**src/rtl/player_move_ctrl_pkg.sv**
```systemverilog
// Shared game constants and types for player movement.
// Tile geometry, arena size, default origin and FSM/direction enums.
package player_move_ctrl_pkg;

  localparam int POS_W         = 11;
  localparam int TILE_SIZE     = 32;
  localparam int ARENA_TILES_X = 19;
  localparam int ARENA_TILES_Y = 13;
  localparam int ORIGIN_X_DEF  = 15;
  localparam int ORIGIN_Y_DEF  = 48;

  typedef enum logic [1:0] {
    IDLE,
    PROPOSE,
    WAIT,
    DECIDE
  } move_state_t;

  typedef enum logic [1:0] {
    DIR_UP,
    DIR_DOWN,
    DIR_LEFT,
    DIR_RIGHT
  } move_dir_t;

endpackage

```
**src/rtl/player_move_ctrl_if.sv**
```systemverilog
// Bus between the move controller and the collision checker.
// master: candidate position + check_en out, verdict in.
interface player_move_ctrl_if;

  logic [player_move_ctrl_pkg::POS_W-1:0] candidate_topLeftX;
  logic [player_move_ctrl_pkg::POS_W-1:0] candidate_topLeftY;
  logic check_en;
  logic valid_player_position;

  modport master (
    output candidate_topLeftX,
    output candidate_topLeftY,
    output check_en,
    input  valid_player_position
  );

  modport slave (
    input  candidate_topLeftX,
    input  candidate_topLeftY,
    input  check_en,
    output valid_player_position
  );

endinterface

```
**src/rtl/bomb_request_gen.sv**
```systemverilog
// Bomb request gate: frame-based cooldown and bomb tile latch.
// Ports: clk, resetN, startOfFrame, key_bomb, playerX/Y in; bomb_placed, bomb_tileX/Y out.
module bomb_request_gen
  import player_move_ctrl_pkg::*;
#(
  parameter int ORIGIN_X      = ORIGIN_X_DEF,
  parameter int ORIGIN_Y      = ORIGIN_Y_DEF,
  parameter int BOMB_COOLDOWN = 120
) (
  input  logic             clk,
  input  logic             resetN,
  input  logic             startOfFrame,
  input  logic             key_bomb,
  input  logic [POS_W-1:0] playerX,
  input  logic [POS_W-1:0] playerY,
  output logic             bomb_placed,
  output logic [4:0]       bomb_tileX,
  output logic [3:0]       bomb_tileY
);

  localparam int COOL_W = $clog2(BOMB_COOLDOWN + 1);

  logic [COOL_W-1:0] cooldown;
  logic [POS_W-1:0]  offX;
  logic [POS_W-1:0]  offY;
  logic              accept;

  // +16 rounds the top-left corner to the nearest tile
  assign offX   = playerX - POS_W'(ORIGIN_X) + POS_W'(16);
  assign offY   = playerY - POS_W'(ORIGIN_Y) + POS_W'(16);
  assign accept = startOfFrame && key_bomb && (cooldown == '0);

  always_ff @(posedge clk or negedge resetN) begin
    if (!resetN) begin
      cooldown    <= '0;
      bomb_placed <= 1'b0;
      bomb_tileX  <= '0;
      bomb_tileY  <= '0;
    end else begin
      bomb_placed <= accept;
      if (accept) begin
        cooldown   <= COOL_W'(BOMB_COOLDOWN);
        bomb_tileX <= 5'(offX >> 5);
        bomb_tileY <= 4'(offY >> 5);
      end else if (startOfFrame && cooldown != '0) begin
        cooldown <= cooldown - 1'b1;
      end
    end
  end

endmodule

```
**src/rtl/player_move_ctrl.sv**
```systemverilog
// Per-frame player move: propose, wait for checker, commit; plus bomb gate.
// Ports: clk, resetN, startOfFrame, keys, checkBus (checker), player pos, bomb outputs.
module player_move_ctrl
  import player_move_ctrl_pkg::*;
#(
  parameter int STEP          = 2,
  parameter int ORIGIN_X      = ORIGIN_X_DEF,
  parameter int ORIGIN_Y      = ORIGIN_Y_DEF,
  parameter int CHECK_LAT     = 2,
  parameter int BOMB_COOLDOWN = 120
) (
  input  logic             clk,
  input  logic             resetN,
  input  logic             startOfFrame,
  input  logic             key_up,
  input  logic             key_down,
  input  logic             key_left,
  input  logic             key_right,
  input  logic             key_bomb,
  player_move_ctrl_if.master checkBus,
  output logic [POS_W-1:0] player_topLeftX,
  output logic [POS_W-1:0] player_topLeftY,
  output logic             bomb_placed,
  output logic [4:0]       bomb_tileX,
  output logic [3:0]       bomb_tileY
);

  localparam int CNT_W = $clog2(CHECK_LAT + 1);
  localparam logic [POS_W:0] MIN_X = (POS_W+1)'(ORIGIN_X);
  localparam logic [POS_W:0] MIN_Y = (POS_W+1)'(ORIGIN_Y);
  localparam logic [POS_W:0] MAX_X =
    (POS_W+1)'(ORIGIN_X + (ARENA_TILES_X - 1) * TILE_SIZE);
  localparam logic [POS_W:0] MAX_Y =
    (POS_W+1)'(ORIGIN_Y + (ARENA_TILES_Y - 1) * TILE_SIZE);

  move_state_t      state;
  move_state_t      nextState;
  move_dir_t        dir;
  move_dir_t        selDir;
  logic [CNT_W-1:0] cnt;
  logic             anyKey;
  logic             checkEn;
  logic             commitEn;
  logic [POS_W:0]   candX;
  logic [POS_W:0]   candY;
  logic             inBounds;

  assign anyKey = key_up | key_down | key_left | key_right;

  always_comb begin
    selDir = DIR_RIGHT;
    unique case (1'b1)
      key_up:                          selDir = DIR_UP;
      !key_up && key_down:             selDir = DIR_DOWN;
      !key_up && !key_down && key_left: selDir = DIR_LEFT;
      default:                         selDir = DIR_RIGHT;
    endcase
  end

  // Extra MSB catches underflow/overflow so it fails the bounds test
  always_comb begin
    candX = {1'b0, player_topLeftX};
    candY = {1'b0, player_topLeftY};
    unique case (dir)
      DIR_UP:    candY = {1'b0, player_topLeftY} - (POS_W+1)'(STEP);
      DIR_DOWN:  candY = {1'b0, player_topLeftY} + (POS_W+1)'(STEP);
      DIR_LEFT:  candX = {1'b0, player_topLeftX} - (POS_W+1)'(STEP);
      DIR_RIGHT: candX = {1'b0, player_topLeftX} + (POS_W+1)'(STEP);
    endcase
  end

  assign inBounds = (candX >= MIN_X) && (candX <= MAX_X) &&
                    (candY >= MIN_Y) && (candY <= MAX_Y);

  always_ff @(posedge clk or negedge resetN) begin
    if (!resetN) state <= IDLE;
    else         state <= nextState;
  end

  always_comb begin
    nextState = state;
    unique case (state)
      IDLE:    if (startOfFrame && anyKey) nextState = PROPOSE;
      PROPOSE: nextState = WAIT;
      WAIT:    if (cnt == '0) nextState = DECIDE;
      DECIDE:  nextState = IDLE;
    endcase
  end

  always_comb begin
    checkEn  = 1'b0;
    commitEn = 1'b0;
    unique case (state)
      IDLE:    ;
      PROPOSE: checkEn = 1'b1;
      WAIT:    checkEn = 1'b1;
      DECIDE:  commitEn = checkBus.valid_player_position && inBounds;
    endcase
  end

  always_ff @(posedge clk or negedge resetN) begin
    if (!resetN) begin
      dir             <= DIR_UP;
      cnt             <= '0;
      player_topLeftX <= POS_W'(ORIGIN_X);
      player_topLeftY <= POS_W'(ORIGIN_Y);
    end else begin
      if (state == IDLE && startOfFrame && anyKey) dir <= selDir;
      if (state == PROPOSE) cnt <= CNT_W'(CHECK_LAT - 1);
      else if (state == WAIT && cnt != '0) cnt <= cnt - 1'b1;
      if (commitEn) begin
        player_topLeftX <= candX[POS_W-1:0];
        player_topLeftY <= candY[POS_W-1:0];
      end
    end
  end

  assign checkBus.check_en = checkEn;
  assign checkBus.candidate_topLeftX =
    checkEn ? candX[POS_W-1:0] : player_topLeftX;
  assign checkBus.candidate_topLeftY =
    checkEn ? candY[POS_W-1:0] : player_topLeftY;

  bomb_request_gen #(
    .ORIGIN_X      (ORIGIN_X),
    .ORIGIN_Y      (ORIGIN_Y),
    .BOMB_COOLDOWN (BOMB_COOLDOWN)
  ) u_bomb (
    .clk          (clk),
    .resetN       (resetN),
    .startOfFrame (startOfFrame),
    .key_bomb     (key_bomb),
    .playerX      (player_topLeftX),
    .playerY      (player_topLeftY),
    .bomb_placed  (bomb_placed),
    .bomb_tileX   (bomb_tileX),
    .bomb_tileY   (bomb_tileY)
  );

endmodule

```
**src/flat_wrapper.sv**
```systemverilog
// flat-port wrapper written by rule: the top's interface ports become plain ports
module player_move_ctrl_flat import player_move_ctrl_pkg::*;
#(
  parameter int STEP          = 2,
  parameter int ORIGIN_X      = ORIGIN_X_DEF,
  parameter int ORIGIN_Y      = ORIGIN_Y_DEF,
  parameter int CHECK_LAT     = 2,
  parameter int BOMB_COOLDOWN = 120
)
  (clk, resetN, startOfFrame, key_up, key_down, key_left, key_right, key_bomb, player_topLeftX, player_topLeftY, bomb_placed, bomb_tileX, bomb_tileY, checkBus_candidate_topLeftX, checkBus_candidate_topLeftY, checkBus_check_en, checkBus_valid_player_position);
  player_move_ctrl_if checkBus_i ();
  input  logic clk;
  input  logic resetN;
  input  logic startOfFrame;
  input  logic key_up;
  input  logic key_down;
  input  logic key_left;
  input  logic key_right;
  input  logic key_bomb;
  output logic [POS_W-1:0] player_topLeftX;
  output logic [POS_W-1:0] player_topLeftY;
  output logic bomb_placed;
  output logic [4:0] bomb_tileX;
  output logic [3:0] bomb_tileY;
  output wire logic [$bits(checkBus_i.candidate_topLeftX)-1:0] checkBus_candidate_topLeftX;
  output wire logic [$bits(checkBus_i.candidate_topLeftY)-1:0] checkBus_candidate_topLeftY;
  output wire logic [$bits(checkBus_i.check_en)-1:0] checkBus_check_en;
  input wire logic [$bits(checkBus_i.valid_player_position)-1:0] checkBus_valid_player_position;
  assign checkBus_candidate_topLeftX = checkBus_i.candidate_topLeftX;
  assign checkBus_candidate_topLeftY = checkBus_i.candidate_topLeftY;
  assign checkBus_check_en = checkBus_i.check_en;
  assign checkBus_i.valid_player_position = checkBus_valid_player_position;
  player_move_ctrl #(.STEP(STEP), .ORIGIN_X(ORIGIN_X), .ORIGIN_Y(ORIGIN_Y), .CHECK_LAT(CHECK_LAT), .BOMB_COOLDOWN(BOMB_COOLDOWN)) u_core (.clk(clk), .resetN(resetN), .startOfFrame(startOfFrame), .key_up(key_up), .key_down(key_down), .key_left(key_left), .key_right(key_right), .key_bomb(key_bomb), .checkBus(checkBus_i), .player_topLeftX(player_topLeftX), .player_topLeftY(player_topLeftY), .bomb_placed(bomb_placed), .bomb_tileX(bomb_tileX), .bomb_tileY(bomb_tileY));
endmodule
```
**config.mk**
```make
export PLATFORM = ihp-sg13g2
export DESIGN_NAME = player_move_ctrl_flat
export DESIGN_NICKNAME = d
export VERILOG_FILES = /design/src/rtl/player_move_ctrl_pkg.sv /design/src/rtl/player_move_ctrl_if.sv /design/src/rtl/bomb_request_gen.sv /design/src/rtl/player_move_ctrl.sv /design/src/flat_wrapper.sv
export SDC_FILE = /design/constraint.sdc
export NUM_CORES = 1
export LEC_CHECK = 0
export ABC_AREA = 0
export BUFFER_PORTS_ARGS = -buffer_cell sg13g2_buf_2
export CORE_MARGIN = 20
export CORE_UTILIZATION = 59
export CTS_BUF_LIST = sg13g2_buf_8
export CTS_CLUSTER_SIZE = 8
export DETAILED_ROUTE_END_ITERATION = 7
export GPL_ROUTABILITY_DRIVEN = 0
export PLACE_DENSITY = 0.84
export SYNTH_ARGS = -nofsm -noshare
export SYNTH_HDL_FRONTEND = slang
export SYNTH_SLANG_ARGS = --single-unit
```
**constraint.sdc**
```tcl
create_clock -name clk -period 2.2 [get_ports clk]
set_input_delay 0.44 -clock clk [delete_from_list [all_inputs] [get_ports clk]]
set_output_delay 0.44 -clock clk [all_outputs]
set_load 0.01 [all_outputs]
```
Word level (Yosys, flattened, before mapping)
Index checks and enable logic that the tools add are counted.

Register bits after elaboration: 45. Latch bits: 0. Bits in writable memories: 0. Memory bits (read-only): 0. Logic and storage cells: 74. Memories kept: 0.

Add/subtract/negate cells: 10. Multiply operators: 0. Divide/modulo/power cells: 0. Magnitude comparators: 4. Equality and inequality tests: 8. Shift operators: 0. Muxes and demuxes: 14. Bitwise operators: 3. Reduce and logical (&&, ||, !) cells: 26.

Operators by type and width (count): $pmux W12 S2 (2); $add A11 B2 Y12 const B (2); $sub A11 B2 Y12 const B (2); $mux W11 (2); $logic_and A1 B1 Y1 (14); $mux W7 (2); $ge A12 B4 Y1 const B (1); $ge A12 B6 Y1 const B (1); $le A12 B10 Y1 const B (1); $le A12 B9 Y1 const B (1); $add A10 B5 Y10 const B (1); $sub A10 B4 Y10 const B (1); $add A9 B5 Y9 const B (1); $sub A9 B6 Y9 const B (1); $eq A2 B2 Y1 const B (4); $mux W2 (4); $pmux W2 S4 (1); $logic_not A7 Y1 (1); $reduce_bool A7 Y1 (1); $sub A7 B1 Y7 const B (1); $logic_not A2 Y1 (3); $pmux W2 S3 (1); $reduce_bool A2 Y1 (3); $eq A2 B1 Y1 const B (2); other kinds (7) (12).

Longest topological paths before layout
Gate-level depths: netlist (run 1).

Depth in word-level cells: 8. Gate-level depth with buffers: 12. Depth with buffers taken out: 8.

Hierarchy
From an unflattened synthesis (run 1), not the netlist that was laid out.

Cell total of the unflattened synthesis: 389. Area, all modules: 6132.3 um^2.

By module, submodules not included: player_move_ctrl (instances 1, cells each 303, area an instance 4606.4 um^2, sequential area each 1273.7 um^2); bomb_request_gen (instances 1, cells each 86, area an instance 1525.9 um^2, sequential area each 832.8 um^2).

Worst setup path before layout (run 1)
OpenSTA, ideal clock, no wires.

Kind: reg-to-reg. Start: register u_core.player_topLeftX[1]. End: register u_core.player_topLeftX[8]. Setup time: 0.122 ns. Arrival: 1.508 ns. Data required time: 2.078 ns. Setup slack: 0.570 ns. Cell stages (with the launch flop): 13. Path buffers: 4. Cells stage by stage: dfrbpq_1 > buf_16 > nand3b_1 > buf_4 > or3_1 > o21ai_1 > xnor2_1 > nand4_1 > and4_1 > buf_4 > nand3_1 > buf_4 > mux2_1.

Cells in the longest elaborated chain, start to end: 8. Elaborated cells on any way between the ends: 10.

RTL lines: start, declared (RTL line player_move_ctrl.sv:21) `output logic [POS_W-1:0] player_topLeftX,`; start signal, assigned (RTL line player_move_ctrl.sv:105) `player_topLeftX <= POS_W'(ORIGIN_X);`; start signal, assigned (RTL line player_move_ctrl.sv:112) `player_topLeftX <= candX[POS_W-1:0];`; $add A11 B2 Y12 / $sub A11 B2 Y12 (equally long branches) (RTL line player_move_ctrl.sv:68, player_move_ctrl.sv:67); $pmux W12 S2 (*) (RTL line player_move_ctrl.sv:64) `unique case (dir)`; $ge A12 B4 Y1 / $le A12 B10 Y1 (equally long branches) (RTL line player_move_ctrl.sv:72) `assign inBounds = (candX >= MIN_X) && (candX <= MAX_X) &&`; $logic_and A1 B1 Y1 (2 in a row) (RTL line player_move_ctrl.sv:72); $logic_and A1 B1 Y1 (RTL line player_move_ctrl.sv:73) `(candY >= MIN_Y) && (candY <= MAX_Y);`; $logic_and A1 B1 Y1 (RTL line player_move_ctrl.sv:97) `DECIDE: commitEn = checkBus.valid_player_position && inBounds;`; $mux W1 (RTL line player_move_ctrl.sv:93) `unique case (state)`.

Every way passes the cells marked *; elsewhere a longest branch is shown, timed or not. A chain may end at the register's enable or synchronous reset.

Worst setup path in the final report (run 1)
Start: register u_core.player_topLeftY[1]. End: register u_core.player_topLeftX[5].

Cells in the longest elaborated chain, start to end: 7. Elaborated cells on any way between the ends: 9.

RTL lines: start, declared (RTL line player_move_ctrl.sv:22) `output logic [POS_W-1:0] player_topLeftY,`; start signal, assigned (RTL line player_move_ctrl.sv:106) `player_topLeftY <= POS_W'(ORIGIN_Y);`; start signal, assigned (RTL line player_move_ctrl.sv:113) `player_topLeftY <= candY[POS_W-1:0];`; $add A11 B2 Y12 / $sub A11 B2 Y12 (equally long branches) (RTL line player_move_ctrl.sv:66, player_move_ctrl.sv:65); $pmux W12 S2 (*) (RTL line player_move_ctrl.sv:64); $ge A12 B6 Y1 (RTL line player_move_ctrl.sv:73); $logic_and A1 B1 Y1 (RTL line player_move_ctrl.sv:72); $logic_and A1 B1 Y1 (*) (RTL line player_move_ctrl.sv:73); $logic_and A1 B1 Y1 (*) (RTL line player_move_ctrl.sv:97); $mux W1 (*) (RTL line player_move_ctrl.sv:93).

Marks and branches as above.

==> results by group, run 1 <==
Logic synthesis
  – Number of standard cells after synthesis: 413
  – Cell with the most instances after synthesis: dfrbpq_1
  – Proportion of netlist area held by the largest area contributor: 35.0%
  – Cell taking the most area after synthesis: dfrbpq_1
  – Netlist cell types: 37
  – Sequential-to-total area share from yosys stat: 35.0%
  – Ranking of synthesized cells by area: dfrbpq_1 35%, xnor2_1 8.7%, nand2_1 4.6%
  – Total of flip-flops plus latches after synthesis: 43
  – Most instantiated cells after synthesis: 43 x dfrbpq_1, 38 x nand2_1, 36 x xnor2_1
  – Post-Syn Area: 6020 sq um
  – Number of warnings reported in the yosys synthesis log: 1
  – Avg Synthesized Cell Area: 14.6 sq um
  – Dominant synthesized flop cell: dfrbpq_1

Critical path
  – Delay contributed by the slowest stage of the critical path: 290 ps
  – Worst Setup End Kind: flop
  – List of cells traversed by the critical path: nand3_1, nor4_2, a21oi_1, or4_1, a22oi_1, and4_1, buf_1, nand4_1, xnor2_1
  – CP max-delay cell: dfrbpq_1
  – Maximum fanout along the worst path: 8
  – CP Data Required Time: 2250 ps
  – Count of buffering cells on the critical path with inverters included: 1
  – Worst path top cell family by delay: simple AND/OR/NAND/NOR gates
  – Startpoint types: flop
  – Type of the worst setup path: flop to flop
  – Endpoint arrival time on the critical path: 2150 ps

STA
  – Maximum frequency from static timing analysis: 475 MHz
  – Period utilization: 95.7%
  – Final count of negative-setup-slack endpoints: 0
  – Actual slew at the worst max-slew pin: 313 ps
  – Post-layout minimum cycle time: 2110 ps
  – Final Hold Violating Endpoints: 0
  – Worst clock skew: 4.23 ps
  – Headroom to the max-slew limit: 87.5%
  – Final Max Slew Viols: 0
  – Max-fanout violation count: 0
  – Sum of negative setup slack: 0 ps
  – Setup repair after global routing missed its margin: no

Final layout
  – Final instance area: 6570 sq um
  – Layout net count: 496
  – Share of layout cells above drive strength 1: 16.3%
  – Antenna Diode Count: 0
  – Area growth from synthesis to layout: 9.10%
  – # fillers: 514

Routing
  – Vias after detailed routing: 3,125
  – WL/cell: 25.6 um
  – Wire length after detailed routing: 12.5 mm
  – Post-route DRC violation count: 0
  – Initial DRC count: 263
  – Detailed-routing iteration count for the pre-antenna-repair pass: 4
  – Ratio of routed vias to standard cells: 6.38
  – Post-route ant nets: 0

GRT
  – First-pass GRT wire length: 19.6 mm
  – Antenna violations before repair: 0
  – Via count of the first global-routing pass: 3,078
  – Global-route usage over all layers: 8.78%
  – Remaining global-route overflow: 0
  – Maximum number of pins on one net before global-route repair: 9

Hold path
  – Tightest Hold Check Type: flop to flop

Placed design
  – IO Port Bufs: 59
  – Placement-stage cell area: 6320 sq um
  – Total half-perimeter wirelength after legalization and detailed placement: 9.92 mm

Clocking
  – Count of hold buffers inserted by post-cts repair: 0
  – Clock tree from TritonCTS: built
  – Clock tree buffer depth: 2
  – Post-CTS Resized: 0
  – Latest clock arrival within the worst-skew pair: 180 ps
  – Depth of the CTS H-tree: 3
  – Number of setup buffers added after CTS: 0
  – Clock transition at the registers of the reported paths: 30 ps
  – Count of clock tree sinks: 43
  – Cell at the root of the clock tree: buf_8
  – Clock buffer count from CTS: 9

Floorplanning
  – Tap Cells: 0
  – Effective utilization at floorplan: 60.8%
  – Area of the die: 19,900 sq um
  – Number of cell rows: 26
  – Number of top-level pins: 64
  – Area of the core region: 9910 sq um
  – Horizontal extent of the die: 141 um
  – Chip height: 141 um

Pwr
  – Cell area power density: 392 nW/um^2
  – Max VDD drop: 5.62 mV
  – Leakage power total: 241 nW

Run status
  – Result of the run: finished, final reports clean

Job
  – Count of maximum capacitance violations: 0
[layer usage]
layer | vias to the layer above | track usage [%] | wire (um)
Metal1 | 1571 | - | -
Metal2 | 1424 | 22.9 | 6270
Metal3 | 130 | 13.4 | 5590
Metal4 | 0 | 0.119 | 690
Metal5 | - | 0 | 0
[cell usage in the layout (no fill, tap or decap), drive strengths merged, types with 8 or more instances in the layout]
| cell | Yosys | routed |
|---|---|---|
| inv | 22 | 27 |
| xnor2 | 36 | 36 |
| nor3 | 17 | 17 |
| a21oi | 18 | 18 |
| nor2 | 22 | 22 |
| nor2b | 9 | 9 |
| nand3 | 21 | 21 |
| nor4 | 8 | 8 |
| xor2 | 12 | 12 |
| nand2 | 39 | 39 |
| dfrbpq | 43 | 43 |
| nand2b | 13 | 13 |
| or2 | 11 | 11 |
| o21ai | 30 | 30 |
| nand4 | 17 | 17 |
| buf | 46 | 116 |
[metrics by stage]
| step | hold slack (ps) | worst slack (ps) | total power [mW] | instances | utilization [%] |
|---|---|---|---|---|---|
| final | 265 | 94.1 | 2.57 | 490 | 66.3 |
| after global routing | 279 | 0.169 | 2.70 | 490 | 66.3 |
| after CTS | 267 | 146 | 2.57 | 489 | 66.2 |
| after detailed placement | 265 | 163 | 2.04 | 475 | 63.8 |
| after global placement | 260 | 295 | 2.03 | 475 | 63.8 |
| after floorplan | 262 | 570 | 1.82 | 415 | - |
[kinds of logic (layout without fill, tap and decap cells)]
kind of cell	Yosys count	count (layout)	share of synthesized area (%)
mux	7	7	2.11
simple gates	184	184	29.4
buf+inv	68	143	11.8
flops	43	43	35.0
xor+xnor	48	48	11.6
other cells	2	4	0.241
compound gates	61	61	9.85
[worst paths after layout]
check | slack, ps | start | cells past startpoint | endpoint
worst min-delay path | 260 | u_core.player_topLeftY[10]$_DFFE_PN0P_ | 0 | u_core.player_topLeftY[10]$_DFFE_PN0P_
worst max register to register | 90 | u_core.player_topLeftY[1]$_DFFE_PN0P_ | 9 | u_core.player_topLeftX[5]$_DFFE_PN0P_
worst min register to register | 260 | u_core.player_topLeftY[10]$_DFFE_PN0P_ | 0 | u_core.player_topLeftY[10]$_DFFE_PN0P_
max in group asynchronous | 1200 | resetN | 3 | u_core.player_topLeftX[2]$_DFFE_PN1P_
worst max-delay path | 90 | u_core.player_topLeftY[1]$_DFFE_PN0P_ | 9 | u_core.player_topLeftX[5]$_DFFE_PN0P_
min in group asynchronous | 480 | resetN | 1 | u_core.player_topLeftX[10]$_DFFE_PN0P_
[registers in the layout, summed over array words and instances, names as in the netlist, 2 cells and up]
name / flops
u_core.state: 2
u_core.u_bomb.cooldown: 7
u_core.player_topLeftY: 10
u_core.cnt: 2
u_core.dir: 2
u_core.player_topLeftX: 10
u_core.u_bomb.bomb_tileX: 5
u_core.u_bomb.bomb_tileY: 4
[layout make-up]
class | instances | area [sq um] | area share, %
tie cells | 4 | 29.0 | 0.442
repair buffers | 107 | 887 | 13.5
inverters | 22 | 120 | 1.82
multi-input cells | 300 | 3190 | 48.5
clock inverters | 5 | 27.2 | 0.414
clock buffers | 9 | 212 | 3.23
flip-flops and latches | 43 | 2110 | 32.1
[where the power goes]
part	switching [mW]	total, mW	internal, mW
sequential	0.0698	1.27	1.20
clock	0.210	0.518	0.307
combinational	0.487	0.784	0.297
total	0.767	2.57	1.81
No activity file was read; power rests on OpenSTA's default activity.
==> run 2: changes to the inputs <==
--- a/config.mk
+++ b/config.mk
@@ -5,7 +5,7 @@
 export SDC_FILE = /design/constraint.sdc
 export NUM_CORES = 1
 export LEC_CHECK = 0
-export ABC_AREA = 0
+export ABC_AREA = 1
 export BUFFER_PORTS_ARGS = -buffer_cell sg13g2_buf_2
 export CORE_MARGIN = 20
 export CORE_UTILIZATION = 59
@@ -13,7 +13,7 @@
 export CTS_CLUSTER_SIZE = 8
 export DETAILED_ROUTE_END_ITERATION = 7
 export GPL_ROUTABILITY_DRIVEN = 0
-export PLACE_DENSITY = 0.84
+export PLACE_DENSITY = 0.83
 export SYNTH_ARGS = -nofsm -noshare
 export SYNTH_HDL_FRONTEND = slang
 export SYNTH_SLANG_ARGS = --single-unit
==> results by group, run 2 <==
Run status
  – Result of the run: finished, final reports clean

Routing
  – Post-route DRC violation count: 0
  – Ratio of routed vias to standard cells: 5.82
  – Initial DRC count: 293
  – Metal4 routed wirelength: 691 um
  – Sum of routed wire segments on Metal2: 7.00 mm
  – Routed wire length on Metal3: 5.44 mm
  – Detailed-routing iteration count for the pre-antenna-repair pass: 4
  – WL/cell: 21.2 um
  – Wire length after detailed routing: 13.1 mm
  – Top routing layer in use: Metal5
  – Vias after detailed routing: 3,612
  – Post-route ant nets: 0

Critical path
  – Reg-to-reg startpoint: u_core.dir[1]$_DFFE_PN0P_
  – CP Data Required Time: 1760 ps
  – Type of the worst setup path: flop to output port
  – RR Endpoint: u_core.player_topLeftY[8]$_DFFE_PN0P_
  – Startpoint types: flop
  – Length in cells of the worst reg-to-reg path: 20
  – Endpoint arrival time on the critical path: 1650 ps
  – Worst Setup End Kind: output port
  – Maximum fanout along the worst path: 6
  – Register-to-register path setup slack: 210 ps

Floorplanning
  – Number of top-level pins: 64
  – Area of the core region: 10,100 sq um
  – Number of cell rows: 26
  – Chip height: 143 um
  – Effective utilization at floorplan: 62.4%
  – Tap Cells: 0
  – Horizontal extent of the die: 143 um
  – Area of the die: 20,500 sq um

Clocking
  – Clock transition at the registers of the reported paths: 30 ps
  – Clock buffer count from CTS: 9
  – Count of clock tree sinks: 43
  – Depth of the CTS H-tree: 3
  – Clock tree from TritonCTS: built
  – Clock tree buffer depth: 2
  – Cell at the root of the clock tree: buf_8
  – Latest clock arrival within the worst-skew pair: 170 ps
  – Count of hold buffers inserted by post-cts repair: 0

STA
  – Headroom to the max-slew limit: 89.3%
  – Final Hold Violating Endpoints: 0
  – Max-fanout violation count: 0
  – Final count of negative-setup-slack endpoints: 0
  – Worst setup margin: 111 ps
  – Worst hold slack: 246 ps
  – Actual slew at the worst max-slew pin: 269 ps
  – Final Max Slew Viols: 0
  – Maximum frequency from static timing analysis: 479 MHz
  – Worst clock skew: 4.78 ps
  – Period utilization: 94.9%
  – Post-layout minimum cycle time: 2090 ps

GRT
  – Maximum number of pins on one net before global-route repair: 9
  – Remaining global-route overflow: 0
  – Global-route usage over all layers: 8.79%
  – Antenna violations before repair: 0
  – Via count of the first global-routing pass: 3,392
  – First-pass GRT wire length: 20.5 mm

Logic synthesis
  – Dominant synthesized flop cell: dfrbpq_1
  – Total of flip-flops plus latches after synthesis: 43
  – Avg Synthesized Cell Area: 12.0 sq um
  – Number of standard cells after synthesis: 526
  – Cell taking the most area after synthesis: dfrbpq_1
  – Post-Syn Area: 6300 sq um
  – Most instantiated cells after synthesis: 96 x nand2_1, 65 x inv_1, 61 x nor2_1
  – Number of warnings reported in the yosys synthesis log: 1
  – Netlist cell types: 33
  – Cell with the most instances after synthesis: nand2_1
  – Ranking of synthesized cells by area: dfrbpq_1 33%, nand2_1 11%, nand3_1 8.2%
  – Sequential-to-total area share from yosys stat: 33.5%
  – Proportion of netlist area held by the largest area contributor: 33.5%

Final layout
  – Area growth from synthesis to layout: 14.4%
  – Top library cells by usage in the layout, fill and taps aside: 93 x nand2_1, 69 x inv_1, 63 x buf_2, 57 x nor2_1, 57 x nand3_1
  – Most frequent standard cell in the layout excluding fill and tap cells: nand2_1
  – Antenna Diode Count: 0
  – Area taken by flip-flops and latches: 2110 sq um
  – # fillers: 524
  – Share of layout cells above drive strength 1: 23.2%
  – Leading registers by flop count: u_core.player_topLeftX: 10 flops, u_core.player_topLeftY: 10 flops, u_core.u_bomb.cooldown: 7 flops
  – Layout net count: 627
  – Area of the multi-input gates: 3410 sq um

Pwr
  – Max VDD drop: 8.23 mV
  – Leakage power total: 222 nW
  – Sw Ratio: 41.5%
  – Net switching component of the power: 1.96 mW
  – Proportion of power drawn by the clock network: 10.8%
  – Sequential cell fraction of total power: 33.5%
  – Power share of the combinational group: 55.7%
  – Cell area power density: 657 nW/um^2
  – Cell internal power dissipation: 2.77 mW

Placed design
  – Total half-perimeter wirelength after legalization and detailed placement: 10.3 mm
  – IO Port Bufs: 59
  – Dpl ws: 48.3 ps

Hold path
  – Critical hold path startpoint: u_core.player_topLeftX[10]$_DFFE_PN0P_
  – Hold Path Sink: u_core.player_topLeftX[10]$_DFFE_PN0P_
  – Number of instances on the worst hold path: 0
  – Tightest Hold Check Type: flop to flop

Job
  – Count of maximum capacitance violations: 0
==> run 2: power by group through the flow <==
| stage | logic (mW) | registers, mW | clock network (mW) |
|---|---|---|---|
| finish | 2.63 | 1.58 | 0.513 |
| global route | 2.94 | 1.61 | 0.545 |
| CTS | 2.53 | 1.58 | 0.521 |
| global placement | 2.42 | 1.57 | 0 |
| detailed placement | 2.50 | 1.59 | 0 |
| floorplan | 1.88 | 1.54 | 0 |
==> run 2: how the worst max path moves through the flow <==
stage / slack, ps / to / cells past startpoint / startpoint
6_report: 110 / checkBus_candidate_topLeftX[9] / 15 / u_core.dir[0]$_DFFE_PN0P_
5_1_grt: -20 / checkBus_candidate_topLeftX[10] / 15 / u_core.dir[0]$_DFFE_PN0P_
4_1_cts: 8 / checkBus_candidate_topLeftY[10] / 18 / u_core.dir[1]$_DFFE_PN0P_
3_5_place_dp: 50 / u_core.player_topLeftY[8]$_DFFE_PN0P_ / 20 / u_core.dir[1]$_DFFE_PN0P_
3_3_place_gp: 200 / u_core.player_topLeftX[4]$_DFFE_PN0P_ / 21 / u_core.dir[0]$_DFFE_PN0P_
2_1_floorplan: 390 / u_core.player_topLeftX[7]$_DFFE_PN0P_ / 21 / u_core.dir[1]$_DFFE_PN0P_
==> run 2: kinds of logic after synthesis <==
kind of cell	count (synthesis)	synth area share, %
other	2	0.231
AOI/OAI and AO/OA	61	9.02
and+or+nand+nor	297	40.1
DFF	43	33.5
buffers and inverters	104	12.7
xor gates and xnor gates	18	4.15
muxes	1	0.288
==> run 2: stage by stage <==
stage / area, sq um / setup TNS (ps) / util (%) / power [mW] / cells
global placement: 6730 / 0 / 66.6 / 4.00 / 586
CTS: 7010 / 0 / 69.5 / 4.63 / 605
floorplan: 6310 / 0 / - / 3.42 / 528
finish: 7200 / 0 / 71.3 / 4.73 / 621
detailed placement: 6730 / 0 / 66.6 / 4.08 / 586
global route: 7200 / -54.9 / 71.3 / 5.09 / 621
==> run 2: area by class of cell <==
| class | instances | area share, % |
|---|---|---|
| inverter | 69 | 5.59 |
| sequential | 43 | 29.3 |
| timing repair buffer | 114 | 14.0 |
| multi-input combinational | 377 | 47.4 |
| tie | 4 | 0.403 |
| clock buffer | 9 | 2.95 |
| clock inverter | 5 | 0.378 |
==> run 2: layer usage <==
metal   global-route usage, %  vias to the layer above
Metal1                      -                     1864
Metal4                 0.0922                        4
Metal3                   12.9                      136
Metal2                   23.4                     1608
Metal5                      0                        -
==> run 2: what timing repair did <==
action                     CTS  global route
setup endpoints to repair    3            24
setup buffers                5            16
pin swaps                    2             7
gates resized for setup      3            16
==> run 2: worst max-delay path, cell delays in order, from the launching register on <==
cell,delay [ps]
dfrbpq_2,220
nand2_2,120
buf_1,100
xnor2_1,120
inv_1,80
nor2_1,80
nand2_2,80
nand2_2,40
nand3_1,130
nand2_2,70
nand2_1,60
nand2_1,80
nor2_2,40
nor2b_2,80
a21oi_1,70
buf_2,100
==> run 3: changes to the inputs <==
--- a/config.mk
+++ b/config.mk
@@ -7,8 +7,11 @@
 export LEC_CHECK = 0
 export ABC_AREA = 1
 export BUFFER_PORTS_ARGS = -buffer_cell sg13g2_buf_2
+export CELL_PAD_IN_SITES_DETAIL_PLACEMENT = 1
+export CELL_PAD_IN_SITES_GLOBAL_PLACEMENT = 1
+export CORE_ASPECT_RATIO = 0.8
 export CORE_MARGIN = 20
-export CORE_UTILIZATION = 59
+export CORE_UTILIZATION = 44
 export CTS_BUF_LIST = sg13g2_buf_8
 export CTS_CLUSTER_SIZE = 8
 export DETAILED_ROUTE_END_ITERATION = 7
==> results by group, run 3 (synthesized netlist as in run 2, its figures left out) <==
Run status
  – Result of the run: finished, final reports clean

Floorplanning
  – Area of the die: 25,500 sq um
  – Tap Cells: 0
  – Effective utilization at floorplan: 46.2%
  – Number of cell rows: 27
  – Horizontal extent of the die: 174 um
  – Chip height: 147 um
  – Number of top-level pins: 64
  – Area of the core region: 13,600 sq um

STA
  – Post-layout minimum cycle time: 2090 ps
  – Actual slew at the worst max-slew pin: 256 ps
  – Worst clock skew: 3.69 ps
  – Worst hold slack: 255 ps
  – Final count of negative-setup-slack endpoints: 0
  – Final Hold Violating Endpoints: 0
  – Headroom to the max-slew limit: 89.8%
  – Period utilization: 95.2%
  – Maximum frequency from static timing analysis: 478 MHz
  – Max-fanout violation count: 0
  – Final Max Slew Viols: 0
  – Setup repair after global routing missed its margin: yes

Final layout
  – Area growth from synthesis to layout: 16.2%
  – Leading registers by flop count: u_core.player_topLeftX: 10 flops, u_core.player_topLeftY: 10 flops, u_core.u_bomb.cooldown: 7 flops
  – Most frequent standard cell in the layout excluding fill and tap cells: nand2_1
  – Antenna Diode Count: 0
  – Share of layout cells above drive strength 1: 23.1%
  – Top library cells by usage in the layout, fill and taps aside: 92 x nand2_1, 70 x inv_1, 66 x buf_2, 60 x nor2_1, 57 x nand3_1
  – Layout net count: 639
  – Final instance area: 7310 sq um

GRT
  – Antenna violations before repair: 0
  – Via count of the first global-routing pass: 3,826
  – Maximum number of pins on one net before global-route repair: 9
  – Remaining global-route overflow: 0
  – First-pass GRT wire length: 23.6 mm
  – Global-route usage over all layers: 7.83%

Placed design
  – Placement-stage cell area: 6790 sq um
  – IO Port Bufs: 59
  – Total half-perimeter wirelength after legalization and detailed placement: 11.9 mm

Pwr
  – Sw Ratio: 42.4%
  – Sequential cell fraction of total power: 32.5%
  – Cell area power density: 668 nW/um^2
  – Max VDD drop: 10.9 mV
  – Proportion of power drawn by the clock network: 10.6%
  – Total Power Consumption: 4.89 mW
  – Power share of the combinational group: 56.8%
  – Cell internal power dissipation: 2.82 mW
  – Leakage power total: 356 nW
  – Net switching component of the power: 2.07 mW

Critical path
  – Startpoint types: flop
  – CP Data Required Time: 1760 ps
  – Worst Setup End Kind: output port
  – Reg-to-reg startpoint: u_core.dir[1]$_DFFE_PN0P_
  – Maximum fanout along the worst path: 8
  – Endpoint arrival time on the critical path: 1650 ps
  – Length in cells of the worst reg-to-reg path: 20
  – Register-to-register path setup slack: 170 ps
  – RR Endpoint: u_core.player_topLeftX[1]$_DFFE_PN1P_
  – Type of the worst setup path: flop to output port

Routing
  – Wire length after detailed routing: 15.1 mm
  – Post-route ant nets: 0
  – WL/cell: 23.9 um
  – Vias after detailed routing: 3,607
  – Detailed-routing iteration count for the pre-antenna-repair pass: 4
  – Ratio of routed vias to standard cells: 5.70
  – Initial DRC count: 159
  – Post-route DRC violation count: 0

Clocking
  – Clock buffer count from CTS: 9
  – Clock transition at the registers of the reported paths: 30 ps
  – Clock tree buffer depth: 2
  – Clock tree from TritonCTS: built
  – Count of clock tree sinks: 43
  – Depth of the CTS H-tree: 3
  – Latest clock arrival within the worst-skew pair: 170 ps
  – Cell at the root of the clock tree: buf_8

Hold path
  – Tightest Hold Check Type: flop to flop
  – Critical hold path startpoint: u_core.player_topLeftX[10]$_DFFE_PN0P_
  – Hold Path Sink: u_core.player_topLeftX[10]$_DFFE_PN0P_
  – Number of instances on the worst hold path: 0

Job
  – Count of maximum capacitance violations: 0
## run 3: changes by cell type in the layout (fill, tap and decap cells not counted)
| cell | change |
|---|---|
| buf_2 | +3 |
| inv_1 | +1 |
| nand2_1 | -1 |
| nand2_2 | +1 |
| buf_1 | +8 |
| a21oi_1 | -1 |
| buf_8 | +2 |
| buf_4 | -1 |
| nor2_1 | +3 |
| nor2_2 | -3 |
| a21oi_2 | +1 |
| inv_2 | -1 |
## run 3: critical path: stages, from the launching register on
cell and delay [ps]:
dfrbpq_2 230, buf_8 110, inv_4 30, nand3_1 110, a21oi_2 120, nand2_2 70, nand3_1 50, nand2_2 80
nand2_2 60, nand2_2 80, nand2_2 60, nand2_2 50, nand3_1 50, nand2_1 60, nand2_1 40, nand3_1 80
nand2_2 60, a21oi_2 50, buf_2 90
## run 3: per-stage QoR
step / cells / util, % / TNS, ps / worst slack [ps]
detailed placement: 594 / 49.8 / 0 / 5.69
CTS: 607 / 51.6 / 0 / 0.0879
floorplan: 528 / - / 0 / 391
finish: 633 / 53.7 / 0 / 106
global placement: 594 / 49.8 / 0 / 181
global route: 633 / 53.7 / -253 / -75.8
## run 3: repair_timing
item | in CTS | in global routing
resized for setup | 3 | 16
pin swaps | 2 | 6
hold buffers | 0 | 0
setup buffers | 0 | 26
setup endpoints to repair | 8 | 31
## run 3: area by class of cell
class                      instances  area, sq um
tie                                4         29.0
inverter                          69          401
clock inverter                     5         27.2
multi-input combinational        377         3410
sequential                        43         2110
fill                            1080         6310
timing repair buffer             126         1120
clock buffer                       9          212
## run 3: power by group through the flow
stage / clock [mW] / sequential [mW] / combinational [mW]
detailed placement: 0 / 1.59 / 2.61
global route: 0.559 / 1.62 / 3.10
floorplan: 0 / 1.54 / 1.88
finish: 0.520 / 1.59 / 2.78
CTS: 0.529 / 1.59 / 2.63
global placement: 0 / 1.58 / 2.52
## run 3: how the worst max path moves through the flow
stage | depth (start not counted) | start | endpoint | slack (ps)
2_1_floorplan | 21 | u_core.dir[1]$_DFFE_PN0P_ | u_core.player_topLeftX[7]$_DFFE_PN0P_ | 390
3_3_place_gp | 17 | startOfFrame | u_core.u_bomb.bomb_tileX[4]$_DFFE_PN0P_ | 180
3_5_place_dp | 21 | u_core.dir[1]$_DFFE_PN0P_ | u_core.player_topLeftY[2]$_DFFE_PN0P_ | 6
4_1_cts | 15 | u_core.dir[1]$_DFFE_PN0P_ | checkBus_candidate_topLeftX[10] | 0.09
5_1_grt | 18 | u_core.dir[1]$_DFFE_PN0P_ | checkBus_candidate_topLeftY[10] | -80
6_report | 18 | u_core.dir[1]$_DFFE_PN0P_ | checkBus_candidate_topLeftY[10] | 110
## run 3: per-layer routing
| metal | global-route usage, % | wire (um) |
|---|---|---|
| Metal3 | 13.4 | 7120 |
| Metal4 | 0 | 271 |
| Metal2 | 18.6 | 7720 |
| Metal5 | 0 | 0 |
